**src/rtl/time_sync_ctrl_if.sv**
```systemverilog
// Decoder/counter-chain side bus of time_sync_ctrl.
// master drives frames and markers; slave (the sequencer) drives the counter controls.
interface time_sync_ctrl_if;
   logic        frame_valid_i;
   logic [31:0] frame_bcd_i;
   logic        minute_mark_i;
   logic        inc_o;
   logic        load_o;
   logic [31:0] load_bcd_o;
   logic        synced_o;
   logic        pending_o;
   logic        reject_o;

   modport master (
      output frame_valid_i, frame_bcd_i, minute_mark_i,
      input  inc_o, load_o, load_bcd_o, synced_o, pending_o, reject_o
   );

   modport slave (
      input  frame_valid_i, frame_bcd_i, minute_mark_i,
      output inc_o, load_o, load_bcd_o, synced_o, pending_o, reject_o
   );
endinterface

```
**src/rtl/time_sync_ctrl.sv**
```systemverilog
// Sequencer for the calendar counter chain: 1 Hz prescaler, MSF frame arm/load, sync/holdover tracking.
// Define FRAME_CHECK_EN to reject frames with implausible BCD date/time fields.
module time_sync_ctrl #(
   parameter int TICK_DIV        = 10000,
   parameter int ARMED_TIMEOUT_S = 62,
   parameter int HOLDOVER_S      = 3600
) (
   input  logic             clk_i,
   input  logic             rst_ni,
   time_sync_ctrl_if.slave  bus
);

   localparam int PW = $clog2(TICK_DIV);
   localparam int TW = $clog2(ARMED_TIMEOUT_S + 1);
   localparam int HW = $clog2(HOLDOVER_S + 1);
   localparam logic [PW-1:0] PreLast  = PW'(TICK_DIV - 1);
   localparam logic [TW-1:0] ToutLast = TW'(ARMED_TIMEOUT_S);
   localparam logic [HW-1:0] HoldLast = HW'(HOLDOVER_S);

   typedef enum logic [1:0] {
      UNSYNC,
      ARMED,
      SYNCED
   } state_e;

   state_e        state_q;
   logic [PW-1:0] preCnt_q;
   logic [TW-1:0] timeout_q;
   logic [TW-1:0] timeout_d;
   logic [HW-1:0] holdover_q;
   logic [HW-1:0] holdover_d;
   logic [31:0]   shadow_q;
   logic [31:0]   loadBcd_q;
   logic          inc_q;
   logic          load_q;
   logic          synced_q;
   logic          pending_q;

   logic          terminal;
   logic          loadNow;
   logic          incNow;
   logic          frameOk;
   logic          frameAccept;
   logic          toutExpire;
   logic          holdExpire;

   // A load restarts the second, so a coinciding terminal count must not also tick.
   assign terminal    = (preCnt_q == PreLast);
   assign loadNow     = (state_q == ARMED) && bus.minute_mark_i;
   assign incNow      = terminal && !loadNow;
   assign frameAccept = bus.frame_valid_i && frameOk;

   assign timeout_d   = timeout_q + 1'b1;
   assign holdover_d  = holdover_q + 1'b1;
   assign toutExpire  = (timeout_d == ToutLast);
   assign holdExpire  = synced_q && incNow && (holdover_d == HoldLast);

`ifdef FRAME_CHECK_EN
   logic reject_q;

   function automatic logic frameValid(input logic [31:0] f);
      int   month;
      int   day;
      int   hour;
      int   minute;
      logic digitsOk;
      digitsOk = (f[31:28] <= 4'd9) && (f[27:24] <= 4'd9) && (f[22:19] <= 4'd9) &&
                 (f[16:13] <= 4'd9) && (f[10:7]  <= 4'd9) && (f[3:0]   <= 4'd9);
      month  = 10 * int'(f[23])    + int'(f[22:19]);
      day    = 10 * int'(f[18:17]) + int'(f[16:13]);
      hour   = 10 * int'(f[12:11]) + int'(f[10:7]);
      minute = 10 * int'(f[6:4])   + int'(f[3:0]);
      return digitsOk && (month >= 1) && (month <= 12) && (day >= 1) && (day <= 31) &&
             (hour <= 23) && (minute <= 59);
   endfunction

   assign frameOk = frameValid(bus.frame_bcd_i);

   // Rejected frames only raise a one-cycle flag; arming logic never sees them.
   always_ff @(posedge clk_i or negedge rst_ni) begin
      if (!rst_ni) begin
         reject_q <= 1'b0;
      end else begin
         reject_q <= bus.frame_valid_i && !frameOk;
      end
   end

   assign bus.reject_o = reject_q;
`else
   assign frameOk      = 1'b1;
   assign bus.reject_o = 1'b0;
`endif

   // Prescaler, sync flag and arm/load sequencing; every output is a register.
   always_ff @(posedge clk_i or negedge rst_ni) begin
      if (!rst_ni) begin
         state_q    <= UNSYNC;
         preCnt_q   <= '0;
         timeout_q  <= '0;
         holdover_q <= '0;
         shadow_q   <= '0;
         loadBcd_q  <= '0;
         inc_q      <= 1'b0;
         load_q     <= 1'b0;
         synced_q   <= 1'b0;
         pending_q  <= 1'b0;
      end else begin
         inc_q    <= incNow;
         load_q   <= loadNow;
         preCnt_q <= (loadNow || terminal) ? '0 : preCnt_q + 1'b1;

         if (loadNow) begin
            loadBcd_q  <= shadow_q;
            synced_q   <= 1'b1;
            holdover_q <= '0;
         end else if (synced_q && incNow && (holdover_q != HoldLast)) begin
            holdover_q <= holdover_d;
            if (holdExpire) begin
               synced_q <= 1'b0;
            end
         end

         // A frame arriving with the marker is latched after the old shadow is consumed.
         if (frameAccept) begin
            shadow_q  <= bus.frame_bcd_i;
            pending_q <= 1'b1;
            timeout_q <= '0;
            state_q   <= ARMED;
         end else if (loadNow) begin
            pending_q <= 1'b0;
            timeout_q <= '0;
            state_q   <= SYNCED;
         end else if (state_q == ARMED) begin
            if (incNow) begin
               if (toutExpire) begin
                  pending_q <= 1'b0;
                  timeout_q <= '0;
                  state_q   <= (synced_q && !holdExpire) ? SYNCED : UNSYNC;
               end else begin
                  timeout_q <= timeout_d;
               end
            end
         end else if ((state_q == SYNCED) && holdExpire) begin
            state_q <= UNSYNC;
         end
      end
   end

   assign bus.inc_o      = inc_q;
   assign bus.load_o     = load_q;
   assign bus.load_bcd_o = loadBcd_q;
   assign bus.synced_o   = synced_q;
   assign bus.pending_o  = pending_q;

endmodule

```
**src/flat_wrapper.sv**
```systemverilog
// flat-port wrapper written by rule: the top's interface ports become plain ports
module time_sync_ctrl_flat 
#(
   parameter int TICK_DIV        = 10000,
   parameter int ARMED_TIMEOUT_S = 62,
   parameter int HOLDOVER_S      = 3600
)
  (clk_i, rst_ni, bus_frame_valid_i, bus_frame_bcd_i, bus_minute_mark_i, bus_inc_o, bus_load_o, bus_load_bcd_o, bus_synced_o, bus_pending_o, bus_reject_o);
  time_sync_ctrl_if bus_i ();
  input  logic clk_i;
  input  logic rst_ni;
  input wire logic [$bits(bus_i.frame_valid_i)-1:0] bus_frame_valid_i;
  input wire logic [$bits(bus_i.frame_bcd_i)-1:0] bus_frame_bcd_i;
  input wire logic [$bits(bus_i.minute_mark_i)-1:0] bus_minute_mark_i;
  output wire logic [$bits(bus_i.inc_o)-1:0] bus_inc_o;
  output wire logic [$bits(bus_i.load_o)-1:0] bus_load_o;
  output wire logic [$bits(bus_i.load_bcd_o)-1:0] bus_load_bcd_o;
  output wire logic [$bits(bus_i.synced_o)-1:0] bus_synced_o;
  output wire logic [$bits(bus_i.pending_o)-1:0] bus_pending_o;
  output wire logic [$bits(bus_i.reject_o)-1:0] bus_reject_o;
  assign bus_i.frame_valid_i = bus_frame_valid_i;
  assign bus_i.frame_bcd_i = bus_frame_bcd_i;
  assign bus_i.minute_mark_i = bus_minute_mark_i;
  assign bus_inc_o = bus_i.inc_o;
  assign bus_load_o = bus_i.load_o;
  assign bus_load_bcd_o = bus_i.load_bcd_o;
  assign bus_synced_o = bus_i.synced_o;
  assign bus_pending_o = bus_i.pending_o;
  assign bus_reject_o = bus_i.reject_o;
  time_sync_ctrl #(.TICK_DIV(TICK_DIV), .ARMED_TIMEOUT_S(ARMED_TIMEOUT_S), .HOLDOVER_S(HOLDOVER_S)) u_core (.clk_i(clk_i), .rst_ni(rst_ni), .bus(bus_i));
endmodule
```
**config.mk**
```make
export PLATFORM = ihp-sg13g2
export DESIGN_NAME = time_sync_ctrl_flat
export DESIGN_NICKNAME = d
export VERILOG_FILES = /design/src/rtl/time_sync_ctrl_if.sv /design/src/rtl/time_sync_ctrl.sv /design/src/flat_wrapper.sv
export SDC_FILE = /design/constraint.sdc
export NUM_CORES = 1
export LEC_CHECK = 0
export BUFFER_PORTS_ARGS = -buffer_cell sg13g2_buf_1
export CAP_MARGIN = 20
export CORE_MARGIN = 20
export CORE_UTILIZATION = 51
export DETAILED_ROUTE_END_ITERATION = 8
export PLACE_DENSITY = 0.88
export SYNTH_ARGS = -nofsm -noshare
export SYNTH_HDL_FRONTEND = slang
export SYNTH_SLANG_ARGS = --single-unit
```
**constraint.sdc**
```tcl
create_clock -name clk_i -period 1.2 [get_ports clk_i]
set_input_delay 0 -clock clk_i [delete_from_list [all_inputs] [get_ports clk_i]]
set_output_delay 0 -clock clk_i [all_outputs]
set_load 0.1 [all_outputs]
```
# Yosys cells after proc, flatten, opt, wreduce, memory -nomap -nowiden
# Cells that the tools add are included.
# classes
n_eq_ne	8
reduce_logical	20
n_addsub	3
mux	23
# op_table
op	count
two-way mux 6 bit	5
two-way mux 12 bit	2
adder 14 x 1 -> 14 bit (second input constant)	1
equality test 14 bit (second input constant)	1
two-way mux 14 bit	1
two-way mux 2 bit	7
adder 12 x 1 -> 12 bit (second input constant)	1
equality test 12 bit (second input constant)	1
inequality test 12 bit (second input constant)	1
nonzero test 3 bit	3
two-way mux 1 bit	8
inequality test 4 x 2 -> 1 bit (second input constant)	2
logical AND 1 bit	7
adder 6 x 1 -> 6 bit (second input constant)	1
equality test 6 bit (second input constant)	1
AND reduction 3 bit	2
AND reduction 2 bit	2
nonzero test 2 bit	2
nonzero test 4 bit	1
equality test 2 x 1 -> 1 bit (second input constant)	1
equality test 2 bit (second input constant)	1
zero test 1 bit	2
logical OR 1 bit	1
# totals
reg_bits	102

# Longest topological paths before layout
# Gate-level depths: netlist of run 1.
# logic_depth
depth_word	14
mapped_depth	8
ltp_nobuf	6

# Least setup slack after synthesis of run 1
# OpenSTA, ideal clock, no wires.
# synth_path
kind	reg2reg
start	register u_core.synced_q, in the netlist u_core.bus.synced_o
end	register u_core.holdover_q[10]
path_slack_ps	-134
synth_period_minus_slack_ps	1334
arrival_time_ps	1216
n_path_buf	1
stages_incl_launch_ff	6
path_cell_list	dfrbpq_1 and4_1 buf_4 nand4_1 or2_1 mux2_1
# synth_between
elab_chain_len	3
# synth_lines
element	line	source
start: declaration	time_sync_ctrl.sv:36	logic synced_q;
start signal: assignment	time_sync_ctrl.sv:105	synced_q <= 1'b0;
start signal: assignment	time_sync_ctrl.sv:114	synced_q <= 1'b1;
start signal: assignment	time_sync_ctrl.sv:119	synced_q <= 1'b0;
logical AND 1 bit (2 in series)	time_sync_ctrl.sv:116	end else if (synced_q && incNow && (holdover_q != HoldLast)) begin
nonzero test 2 bit (no source line)	--	
end signal: assignment	time_sync_ctrl.sv:117	holdover_q <= holdover_d;
end: declaration	time_sync_ctrl.sv:30	logic [HW-1:0] holdover_q;
# Every way passes these cells.
# A chain may end at the register's enable or synchronous reset.

# Worst setup path in the final report of run 1
# layout_path
start	register u_core.preCnt_q[0]
end	register u_core.holdover_q[3]
# layout_between
elab_chain_len	5
# layout_lines
element	line	source
start: declaration	time_sync_ctrl.sv:27	logic [PW-1:0] preCnt_q;
start signal: assignment	time_sync_ctrl.sv:110	preCnt_q <= (loadNow || terminal) ? '0 : preCnt_q + 1'b1;
equality test 14 bit	time_sync_ctrl.sv:48	assign terminal = (preCnt_q == PreLast);
logical AND 1 bit	time_sync_ctrl.sv:50	assign incNow = terminal && !loadNow;
logical AND 1 bit (2 in series)	time_sync_ctrl.sv:116	
nonzero test 2 bit (no source line)	--	
# Every way passes these cells.

==> metrics.md, run 1 <==
| Metric | Value |
|---|---|
| Residual DRC | `0` |
| Syn Area/Cell | `22.2 sq um` |
| Syn_nets | `401` |
| Worst-skew pair later-pin latency | `340 ps` |
| Syn Inst Count | `365` |
| Slew @ Worst Pin | `446 ps` |
| Multi-input logic area | `3000 sq um` |
| Metal2 usage | `0.203` |
| TritonCTS clock tree | `built` |
| Drt pass-1 iters | `4` |
| List of most frequent post-synthesis cells | `dfrbpq_1 (102), mux2_1 (66), nor2_1 (32), nand3_1 (16)` |
| Drt wl/cell | `28.5 microns` |
| Overall routed net length | `15.8 mm` |
| Final setup fails | `8` |
| Critical Path RT | `1420 ps` |
| Yosys warns | `1` |
| RSZ-0062 raised after global routing | `true` |
| Cts bufs inserted | `17` |
| Clk buf depth | `2` |
| Area leader, netlist | `dfrbpq_1` |
| Tapcells | `0` |
| GR Util Metal3 | `0.111` |
| Register Area | `5000 sq um` |
| Metal4 GRT Util | `0.000325` |
| Total die area | `27,600 sq um` |
| Most common cell in the netlist | `dfrbpq_1` |
| Vias in the first global route | `3,479` |
| Grt total ovfl | `0` |
| Filler Cells Inserted | `632` |
| Area Growth Syn to Fin | `24.9%` |
| #FFs+latches synth | `102` |
| Leakage power | `401 nW` |
| Placer Congestion | `0.564` |
| Mapped Area | `8100 sq um` |
| Fin area | `10,100 sq um` |
| Chip Width | `166 microns` |
| Reg2reg setup slack | `-60 ps` |
| Sink Count | `102` |
| Share of cells above drive strength 1 | `0.103` |
| WP data arrival | `1470 ps` |
| CP Max Fanout | `4` |
| Layout Cells excl Fill | `553` |
| PortBufs | `71` |
| Largest family of logic cells by synthesized area | `multiplexers` |
| Crit Path Category | `reg2reg` |
| Setup slack after layout | `-58.9 ps` |
| DRT antenna net count | `0` |
| Post-synthesis cell type count | `34` |
| Hpwl dp | `10.7 mm` |
| Power per Cell Area | `967 nW/um^2` |
| Area contributors post-synth | `dfrbpq_1 (62%), mux2_1 (15%), nor2_1 (2.9%), xor2_1 (2.1%), nand3_1 (1.8%)` |
| Final nets | `581` |
| Mux share of post-synthesis cell area | `0.148` |
| Tot GR Track Use | `0.0758` |
| Status | `finished with violations` |
| ANT cells | `0` |
| Fin crit period | `1260 ps` |
| Core ar. | `15,200 sq um` |
| Initial core utilization | `0.533` |
| Initial drt markers | `204` |
| Number of max-cap violations | `0` |
| Pins over their fanout limit | `1` |
| Dpl cells | `484` |
| Failing checks | `max-fanout violations, negative setup slack` |
| Ports | `73` |
| Busiest layer in global routing | `Metal2` |
| Core Rows | `32` |
| First-pass GRT wire length | `24.0 mm` |
| Simple-gate share of the synthesized area | `0.144` |
| CTS H-tree lvls | `4` |
| Fmax | `0.794 GHz` |
| Top-area cell type share of the netlist area | `0.617` |
| Worst setup EP type | `flip-flop` |
| Sequential share of the synthesized area | `0.617` |
| Worst Skew | `5.95 ps` |
| Clock root buffer | `buf_4` |
| Hold crit path type | `in2reg` |
| Max transition margin | `0.822` |
| Compound-Gate Fraction of Synth Area | `0.0334` |
| Post-synth top flop | `dfrbpq_1` |
| Crit path launch type | `flip-flop` |
| Xor/xnor share of the synthesized area | `0.0340` |
| Via density | `6.27` |
| Routed vias | `3,466` |
| Peak supply drop | `14,900 uV` |
| Largest net degree at the start of global routing | `17` |
| Clock slew at reported path FFs | `40 ps` |
| Initial antenna violation count | `0` |
| Endpoints failing hold | `0` |
| Post-Place Cell Area | `8970 sq um` |
| Max Transition Viols Final | `0` |
| Final Cycle Share | `1.05` |
| Die height | `166 microns` |
[stage by stage]
stage	setup TNS, ps	hold WS [ps]	utilization	worst slack, ps	total power [mW]
after floorplan	0	97.0	-	42.5	7.36
after global placement	0	188	0.590	4.75	7.81
after detailed placement	-485	191	0.590	-88.9	7.87
after CTS	-78.1	8.43	0.656	-27.2	9.77
after global routing	-1360	20.6	0.665	-119	10.1
final	-222	28.9	0.665	-58.9	9.79
[state kept, by name, indices dropped and copies added, names as in the netlist]
name,count
u_core.timeout_q,6
u_core.bus.inc_o,1
u_core.shadow_q,32
u_core.state_q,2
u_core.bus.load_o,1
u_core.bus.pending_o,1
u_core.bus.synced_o,1
u_core.preCnt_q,14
u_core.bus.load_bcd_o,32
u_core.holdover_q,12
[critical path: stages, from the launching register on]
cell and delay (ps):
dfrbpq_1 190, nand4_1 210, nor3_2 150, buf_2 130, buf_2 100, nand4_1 160
xor2_1 140, nor2_1 60
[routing by layer]
| layer | share of wire | vias to the layer above | wire length (microns) |
|---|---|---|---|
| Metal1 | - | 1731 | - |
| Metal2 | 0.56 | 1645 | 8790 |
| Metal3 | 0.41 | 88 | 6470 |
| Metal4 | 0.030 | 2 | 469 |
| Metal5 | 0.0016 | - | 26 |
[worst paths after layout]
check                                       endpoint  cells after the start                      start
setup / recovery                u_core.holdover_q[3]                      7         u_core.preCnt_q[0]
setup reg to reg                u_core.holdover_q[3]                      7         u_core.preCnt_q[0]
max in group asynchronous  u_core.bus.load_bcd_o[27]                      3                     rst_ni
min in group asynchronous        u_core.bus.synced_o                      2                     rst_ni
hold reg to reg            u_core.bus.load_bcd_o[30]                      1  u_core.bus.load_bcd_o[30]
hold / removal                    u_core.shadow_q[5]                      2          bus_frame_valid_i
[power by group]
part / total, mW / internal [mW] / switching [mW]
registers: 5.50 / 5.30 / 0.199
clock network: 1.87 / 1.03 / 0.842
logic: 2.42 / 0.584 / 1.83
total: 9.79 / 6.91 / 2.88
[layout make-up]
class,instances,share of cell area
clock buffers,17,0.0387
clock inverters,10,0.00538
inverters,11,0.00592
multi-input cells,237,0.296
flip-flops and latches,102,0.494
tie cells,1,0.000717
repair buffers,175,0.159
[placed cells by master (no fill, tap or decap), drive strengths merged, types with 15 or more instances in the layout]
cell         count
dlygate4sd3     32
nand3           16
mux2            66
buf            160
nand2           16
a21oi           15
dfrbpq         102
inv             21
nor2            32
[cells by family (layout without fill, tap and decap cells)]
logic type             after synthesis  after routing
AND/OR/NAND/NOR                    124            124
flip-flops                         102            102
multiplexers                        66             66
AO/OA/AOI/OAI                       28             28
buffers and inverters               25            213
XOR/XNOR                            19             19
other                                1              1
[what timing repair did]
item / CTS / global route
pin swaps: 4 / 17
setup buffers: 3 / 7
resized for setup: 3 / 21
hold buffers: 32 / 0
setup endpoints to repair: 23 / 37
hold endpoints to repair: 32 / 0
Note: power is estimated with default switching activity, not from simulation.
==> run 2, diff against run 1 <==
--- a/config.mk
+++ b/config.mk
@@ -10,7 +10,7 @@
 export CORE_MARGIN = 20
 export CORE_UTILIZATION = 51
 export DETAILED_ROUTE_END_ITERATION = 8
-export PLACE_DENSITY = 0.88
+export PLACE_DENSITY = 0.78
 export SYNTH_ARGS = -nofsm -noshare
 export SYNTH_HDL_FRONTEND = slang
 export SYNTH_SLANG_ARGS = --single-unit
==> run 2 against run 1 <==
Wire length fell by 4.6%. The flow finishes with violations (max-fanout violations). Fmax rose by 5.6%. Highest routed layer is now Metal4. Critical path depth did not move. Global-route usage fell by 0.053 points. Worst hold slack improved by 4.3 ps.
==> metrics.md, run 2 (same netlist as run 1, synthesis figures left out) <==
| Metric | Value |
|---|---|
| Failing checks | `max-fanout violations (was max-fanout violations, negative setup slack)` |
| First-pass GRT wire length | `23.9 mm (was 24.0 mm)` |
| Drt pass-1 iters | `4 (unchanged)` |
| Reg2reg setup slack | `8 ps (was -60 ps)` |
| Hpwl dp | `10.8 mm (was 10.7 mm)` |
| ANT cells | `0 (unchanged)` |
| CP Max Fanout | `3 (was 4)` |
| Core Rows | `32 (unchanged)` |
| Worst-skew pair later-pin latency | `350 ps (was 340 ps)` |
| TritonCTS clock tree | `built (unchanged)` |
| Clk buf depth | `2 (unchanged)` |
| Cts bufs inserted | `17 (unchanged)` |
| Final Cycle Share | `0.994 (was 1.05)` |
| Worst setup EP type | `flip-flop (unchanged)` |
| Hold crit path type | `in2async (was in2reg)` |
| Largest net degree at the start of global routing | `17 (unchanged)` |
| Routed vias | `3,344 (was 3,466)` |
| Status | `finished with violations (unchanged)` |
| Residual DRC | `0 (unchanged)` |
| Final setup fails | `0 (was 8)` |
| Total die area | `27,600 sq um (unchanged)` |
| RSZ-0062 raised after global routing | `true (unchanged)` |
| Core ar. | `15,200 sq um (unchanged)` |
| Pins over their fanout limit | `1 (unchanged)` |
| Peak supply drop | `15,200 uV (was 14,900 uV)` |
| WP data arrival | `1410 ps (was 1470 ps)` |
| Initial antenna violation count | `0 (unchanged)` |
| Chip Width | `166 microns (unchanged)` |
| Final core occ | `0.667 (was 0.665)` |
| Clock root buffer | `buf_4 (unchanged)` |
| Clock slew at reported path FFs | `40 ps (about the same)` |
| Share of cells above drive strength 1 | `0.0980 (was 0.103)` |
| Die height | `166 microns (unchanged)` |
| DRT antenna net count | `0 (unchanged)` |
| Most frequent cells in the layout | `buf_1 (115), dfrbpq_1 (99), mux2_1 (66) (was buf_1 (124), dfrbpq_1 (101), mux2_1 (66))` |
| Placer Congestion | `0.556 (was 0.564)` |
| Ports | `73 (unchanged)` |
| Endpoints failing hold | `0 (unchanged)` |
| Max transition margin | `0.822 (about the same)` |
| Power per Cell Area | `965 nW/um^2 (was 967 nW/um^2)` |
| Leakage power | `397 nW (was 401 nW)` |
| Grt total ovfl | `0 (unchanged)` |
| Slew @ Worst Pin | `446 ps (about the same)` |
| Area Growth Syn to Fin | `25.2% (was 24.9%)` |
| Initial core utilization | `0.533 (unchanged)` |
| Number of max-cap violations | `0 (unchanged)` |
| Fin crit period | `1190 ps (was 1260 ps)` |
| Fmax | `0.839 GHz (was 0.794 GHz)` |
| Final nets | `579 (was 581)` |
| Sink Count | `102 (unchanged)` |
| Filler Cells Inserted | `655 (was 632)` |
| Vias in the first global route | `3,482 (was 3,479)` |
| Post-Place Cell Area | `9000 sq um (was 8970 sq um)` |
| Via density | `6.07 (was 6.27)` |
| Worst Skew | `9.37 ps (was 5.95 ps)` |
| PortBufs | `71 (unchanged)` |
| Tot GR Track Use | `0.0753 (was 0.0758)` |
| Commonest non-fill, non-tap cell in the layout | `buf_1 (unchanged)` |
| Max Transition Viols Final | `0 (unchanged)` |
| Initial drt markers | `147 (was 204)` |
| Fin area | `10,100 sq um (about the same)` |
| Crit Path Category | `reg2reg (unchanged)` |
| Drt wl/cell | `27.3 microns (was 28.5 microns)` |
| Crit path launch type | `flip-flop (unchanged)` |
| Overall routed net length | `15.0 mm (was 15.8 mm)` |
| Tapcells | `0 (unchanged)` |
| CTS H-tree lvls | `4 (unchanged)` |
| Critical Path RT | `1420 ps (about the same)` |
-- run 2: worst paths after layout --
path,from,endpoint,cells past startpoint
worst max-delay path,u_core.preCnt_q[0],u_core.holdover_q[11],7
worst min-delay path,rst_ni,u_core.shadow_q[18],1
worst max register to register,u_core.preCnt_q[0],u_core.holdover_q[11],7
worst min register to register,u_core.bus.pending_o,u_core.bus.pending_o,2
max in group asynchronous,rst_ni,u_core.bus.load_bcd_o[28],4
min in group clk_i,bus_frame_bcd_i[26],u_core.shadow_q[26],3
-- run 2: through the flow --
stage,std cells,TNS [ps],total power [mW],hold slack (ps),worst slack [ps]
3_5_place_dp,481,-860,7.88,193,-148
6_report,551,0,9.79,33.2,7.52
2_1_floorplan,365,0,7.36,97.0,42.5
5_1_grt,551,-300,10.1,26.7,-81.1
3_3_place_gp,478,-161,7.83,191,-40.6
4_1_cts,544,-0.0678,9.79,1.76,-0.0678
-- run 2: worst max-delay path, stage by stage, from the launching register on --
cell and delay [ps]:
dfrbpq_1 190, nand4_1 120, buf_2 110, buf_1 100, or3_2 190, nor4_1 190
xnor2_1 130, nor2_1 50
-- run 2: cell type report --
class                   instances  area [sq um]  share of cell area
flip-flops and latches        102          5000               0.493
clock inverters                10          54.4             0.00536
repair buffers                173          1690               0.166
clock buffers                  17           392              0.0386
inverters                      11          59.9             0.00590
tie cells                       1          7.26            0.000715
multi-input cells             237          2940               0.290
-- run 2: routing by layer --
metal | GRT usage | routed length (microns) | vias up
Metal2 | 0.196 | 8330 | 1572
Metal4 | 0.000974 | 213 | 0
Metal5 | 0 | 0 | -
Metal3 | 0.114 | 6490 | 39
Metal1 | - | - | 1733
-- run 2: repair_timing --
| action | CTS | global route |
|---|---|---|
| pin swaps | 2 | 11 |
| hold buffers | 34 | 1 |
| setup buffers | 2 | 6 |
| hold endpoints to repair | 33 | 1 |
| resized for setup | 1 | 13 |
| endpoints found under the setup margin | 18 | 35 |
-- run 2: power breakdown --
| group | internal [mW] | total, mW | switching [mW] |
|---|---|---|---|
| registers | 5.30 | 5.50 | 0.205 |
| clock network | 1.03 | 1.86 | 0.822 |
| logic | 0.599 | 2.43 | 1.83 |
| total | 6.93 | 9.79 | 2.86 |
==> run 3, diff against run 2 <==
--- a/config.mk
+++ b/config.mk
@@ -11,6 +11,7 @@
 export CORE_UTILIZATION = 51
 export DETAILED_ROUTE_END_ITERATION = 8
 export PLACE_DENSITY = 0.78
+export REMOVE_ABC_BUFFERS = 1
 export SYNTH_ARGS = -nofsm -noshare
 export SYNTH_HDL_FRONTEND = slang
 export SYNTH_SLANG_ARGS = --single-unit
==> run 3 against run 2 <==
The flow still finishes with violations (max-fanout violations). Worst hold slack worse by 19 ps. Setup slack better by 18 ps. Via count is 0.63% lower. Sequential power hardly changed. Global-route usage is 0.18 points lower. Combinational power hardly changed. Non-clock buffer count stayed put. Sequential share of layout area is 0.48 points lower. Wire length is 1.6% lower.
==> metrics.md, run 3 (same netlist as run 1, synthesis figures left out) <==
| Metric | Value |
|---|---|
| Max Transition Viols Final | `0 (unchanged)` |
| Clock slew at reported path FFs | `40 ps (about the same)` |
| TritonCTS clock tree | `built (unchanged)` |
| RSZ-0062 raised after global routing | `true (unchanged)` |
| Critical Path RT | `1420 ps (about the same)` |
| Commonest non-fill, non-tap cell in the layout | `buf_1 (unchanged)` |
| Failing checks | `max-fanout violations (unchanged)` |
| Worst-skew pair later-pin latency | `340 ps (was 350 ps)` |
| Chip Width | `166 microns (unchanged)` |
| Crit Path Category | `reg2reg (unchanged)` |
| Core Rows | `32 (unchanged)` |
| Min Hold Slack | `14.7 ps (was 33.2 ps)` |
| Slew @ Worst Pin | `434 ps (was 446 ps)` |
| Hold crit path type | `in2reg (was in2async)` |
| CTS H-tree lvls | `4 (unchanged)` |
| Drt pass-1 iters | `4 (unchanged)` |
| Core ar. | `15,200 sq um (unchanged)` |
| Tot GR Track Use | `0.0735 (was 0.0753)` |
| Endpoints failing hold | `0 (unchanged)` |
| Power per Cell Area | `955 nW/um^2 (was 965 nW/um^2)` |
| Drt wl/cell | `26.9 microns (was 27.3 microns)` |
| Sink Count | `102 (unchanged)` |
| Multi-input logic area | `2980 sq um (was 2940 sq um)` |
| Fmax | `0.852 GHz (was 0.839 GHz)` |
| Grt total ovfl | `0 (unchanged)` |
| Area Growth Syn to Fin | `26.3% (was 25.2%)` |
| Worst Skew | `9.59 ps (was 9.37 ps)` |
| Ports | `73 (unchanged)` |
| First-pass GRT wire length | `23.4 mm (was 23.9 mm)` |
| Placer Congestion | `0.554 (was 0.556)` |
| Filler Cells Inserted | `641 (was 655)` |
| Leakage power | `395 nW (was 397 nW)` |
| Worst setup EP type | `flip-flop (unchanged)` |
| Most frequent cells in the layout | `buf_1 (116), dfrbpq_1 (101), mux2_1 (66) (was buf_1 (115), dfrbpq_1 (99), mux2_1 (66))` |
| Residual DRC | `0 (unchanged)` |
| R2R Path Start | `u_core.preCnt_q[10] (was u_core.preCnt_q[0])` |
| Via density | `6.03 (was 6.07)` |
| Total die area | `27,600 sq um (unchanged)` |
| Status | `finished with violations (unchanged)` |
| Register Area | `5000 sq um (about the same)` |
| Routed vias | `3,323 (was 3,344)` |
| Peak supply drop | `16,100 uV (was 15,200 uV)` |
| Hpwl dp | `10.5 mm (was 10.8 mm)` |
| Crit path launch type | `flip-flop (unchanged)` |
| CP Max Fanout | `4 (was 3)` |
| Final nets | `579 (unchanged)` |
| Pre-CTS setup slack | `-81.2 ps (was -148 ps)` |
| Largest net degree at the start of global routing | `17 (unchanged)` |
| Overall routed net length | `14.8 mm (was 15.0 mm)` |
| PortBufs | `71 (unchanged)` |
| Setup slack after layout | `25.8 ps (was 7.52 ps)` |
| Initial antenna violation count | `0 (unchanged)` |
| Worst setup startpoint | `u_core.preCnt_q[10] (was u_core.preCnt_q[0])` |
| ANT cells | `0 (unchanged)` |
| Clk buf depth | `2 (unchanged)` |
| DRT antenna net count | `0 (unchanged)` |
| Layout Cells excl Fill | `551 (unchanged)` |
| Dpl cells | `482 (was 481)` |
| Share of cells above drive strength 1 | `0.103 (was 0.0980)` |
| Pins over their fanout limit | `1 (unchanged)` |
| Clock root buffer | `buf_4 (unchanged)` |
| Final Cycle Share | `0.978 (was 0.994)` |
| Final setup fails | `0 (unchanged)` |
| Die height | `166 microns (unchanged)` |
| Hold_sp | `bus_minute_mark_i` |
| Initial drt markers | `123 (was 147)` |
| WP data arrival | `1400 ps (was 1410 ps)` |
| Number of max-cap violations | `0 (unchanged)` |
| Vias in the first global route | `3,480 (was 3,482)` |
| Cts bufs inserted | `17 (unchanged)` |
| Max transition margin | `0.827 (was 0.822)` |
| Initial core utilization | `0.533 (unchanged)` |
| Pwr Total | `9.78 mW (was 9.79 mW)` |
| Tapcells | `0 (unchanged)` |
| Final core occ | `0.673 (was 0.667)` |
| Fin crit period | `1170 ps (was 1190 ps)` |
[run 3: layout make-up]
type | instances | area share
sequential | 102 | 0.488
multi-input combinational | 237 | 0.291
clock inverter | 10 | 0.00532
timing repair buffer | 173 | 0.171
clock buffer | 17 | 0.0383
inverter | 11 | 0.00585
tie | 1 | 0.000709
[run 3: worst paths after layout]
check / slack [ps] / cells past startpoint / endpoint
worst max-delay path: 30 / 6 / u_core.holdover_q[5]
worst min-delay path: 10 / 3 / u_core.state_q[0]
worst max register to register: 30 / 6 / u_core.holdover_q[5]
worst min register to register: 310 / 1 / u_core.bus.load_bcd_o[22]
max in group asynchronous: 610 / 5 / u_core.bus.load_o
min in group asynchronous: 40 / 1 / u_core.preCnt_q[6]
[run 3: timing repair]
| action | CTS | global route |
|---|---|---|
| hold endpoints to repair | 32 | 1 |
| pin swaps | 2 | 12 |
| hold buffers | 33 | 1 |
| resized for setup | 1 | 16 |
| setup endpoints to repair | 13 | 24 |
| setup buffers | 2 | 6 |
[run 3: power by group]
part           internal (mW)  switching, mW
logic                  0.604           1.81
clock network           1.03          0.835
registers               5.30          0.202
total                   6.93           2.84
[run 3: routing by layer]
layer | global-route usage | vias to the layer above | routed length [microns]
Metal5 | 0 | - | 0
Metal2 | 0.193 | 1533 | 8110
Metal3 | 0.111 | 65 | 6320
Metal4 | 0 | 0 | 360
Metal1 | - | 1725 | -
[run 3: critical path: stages (launching register included)]
cell	delay [ps]
dfrbpq_1	200
and3_2	160
and4_1	210
nand3_1	170
buf_2	130
o21ai_1	100
a21oi_1	80
[run 3: through the flow]
step / cell area (sq um) / setup TNS (ps)
2_1_floorplan: 7980 / -32600
3_3_place_gp: 9080 / -1.45
3_5_place_dp: 9080 / -314
4_1_cts: 10100 / 0
5_1_grt: 10200 / -306
6_report: 10200 / 0
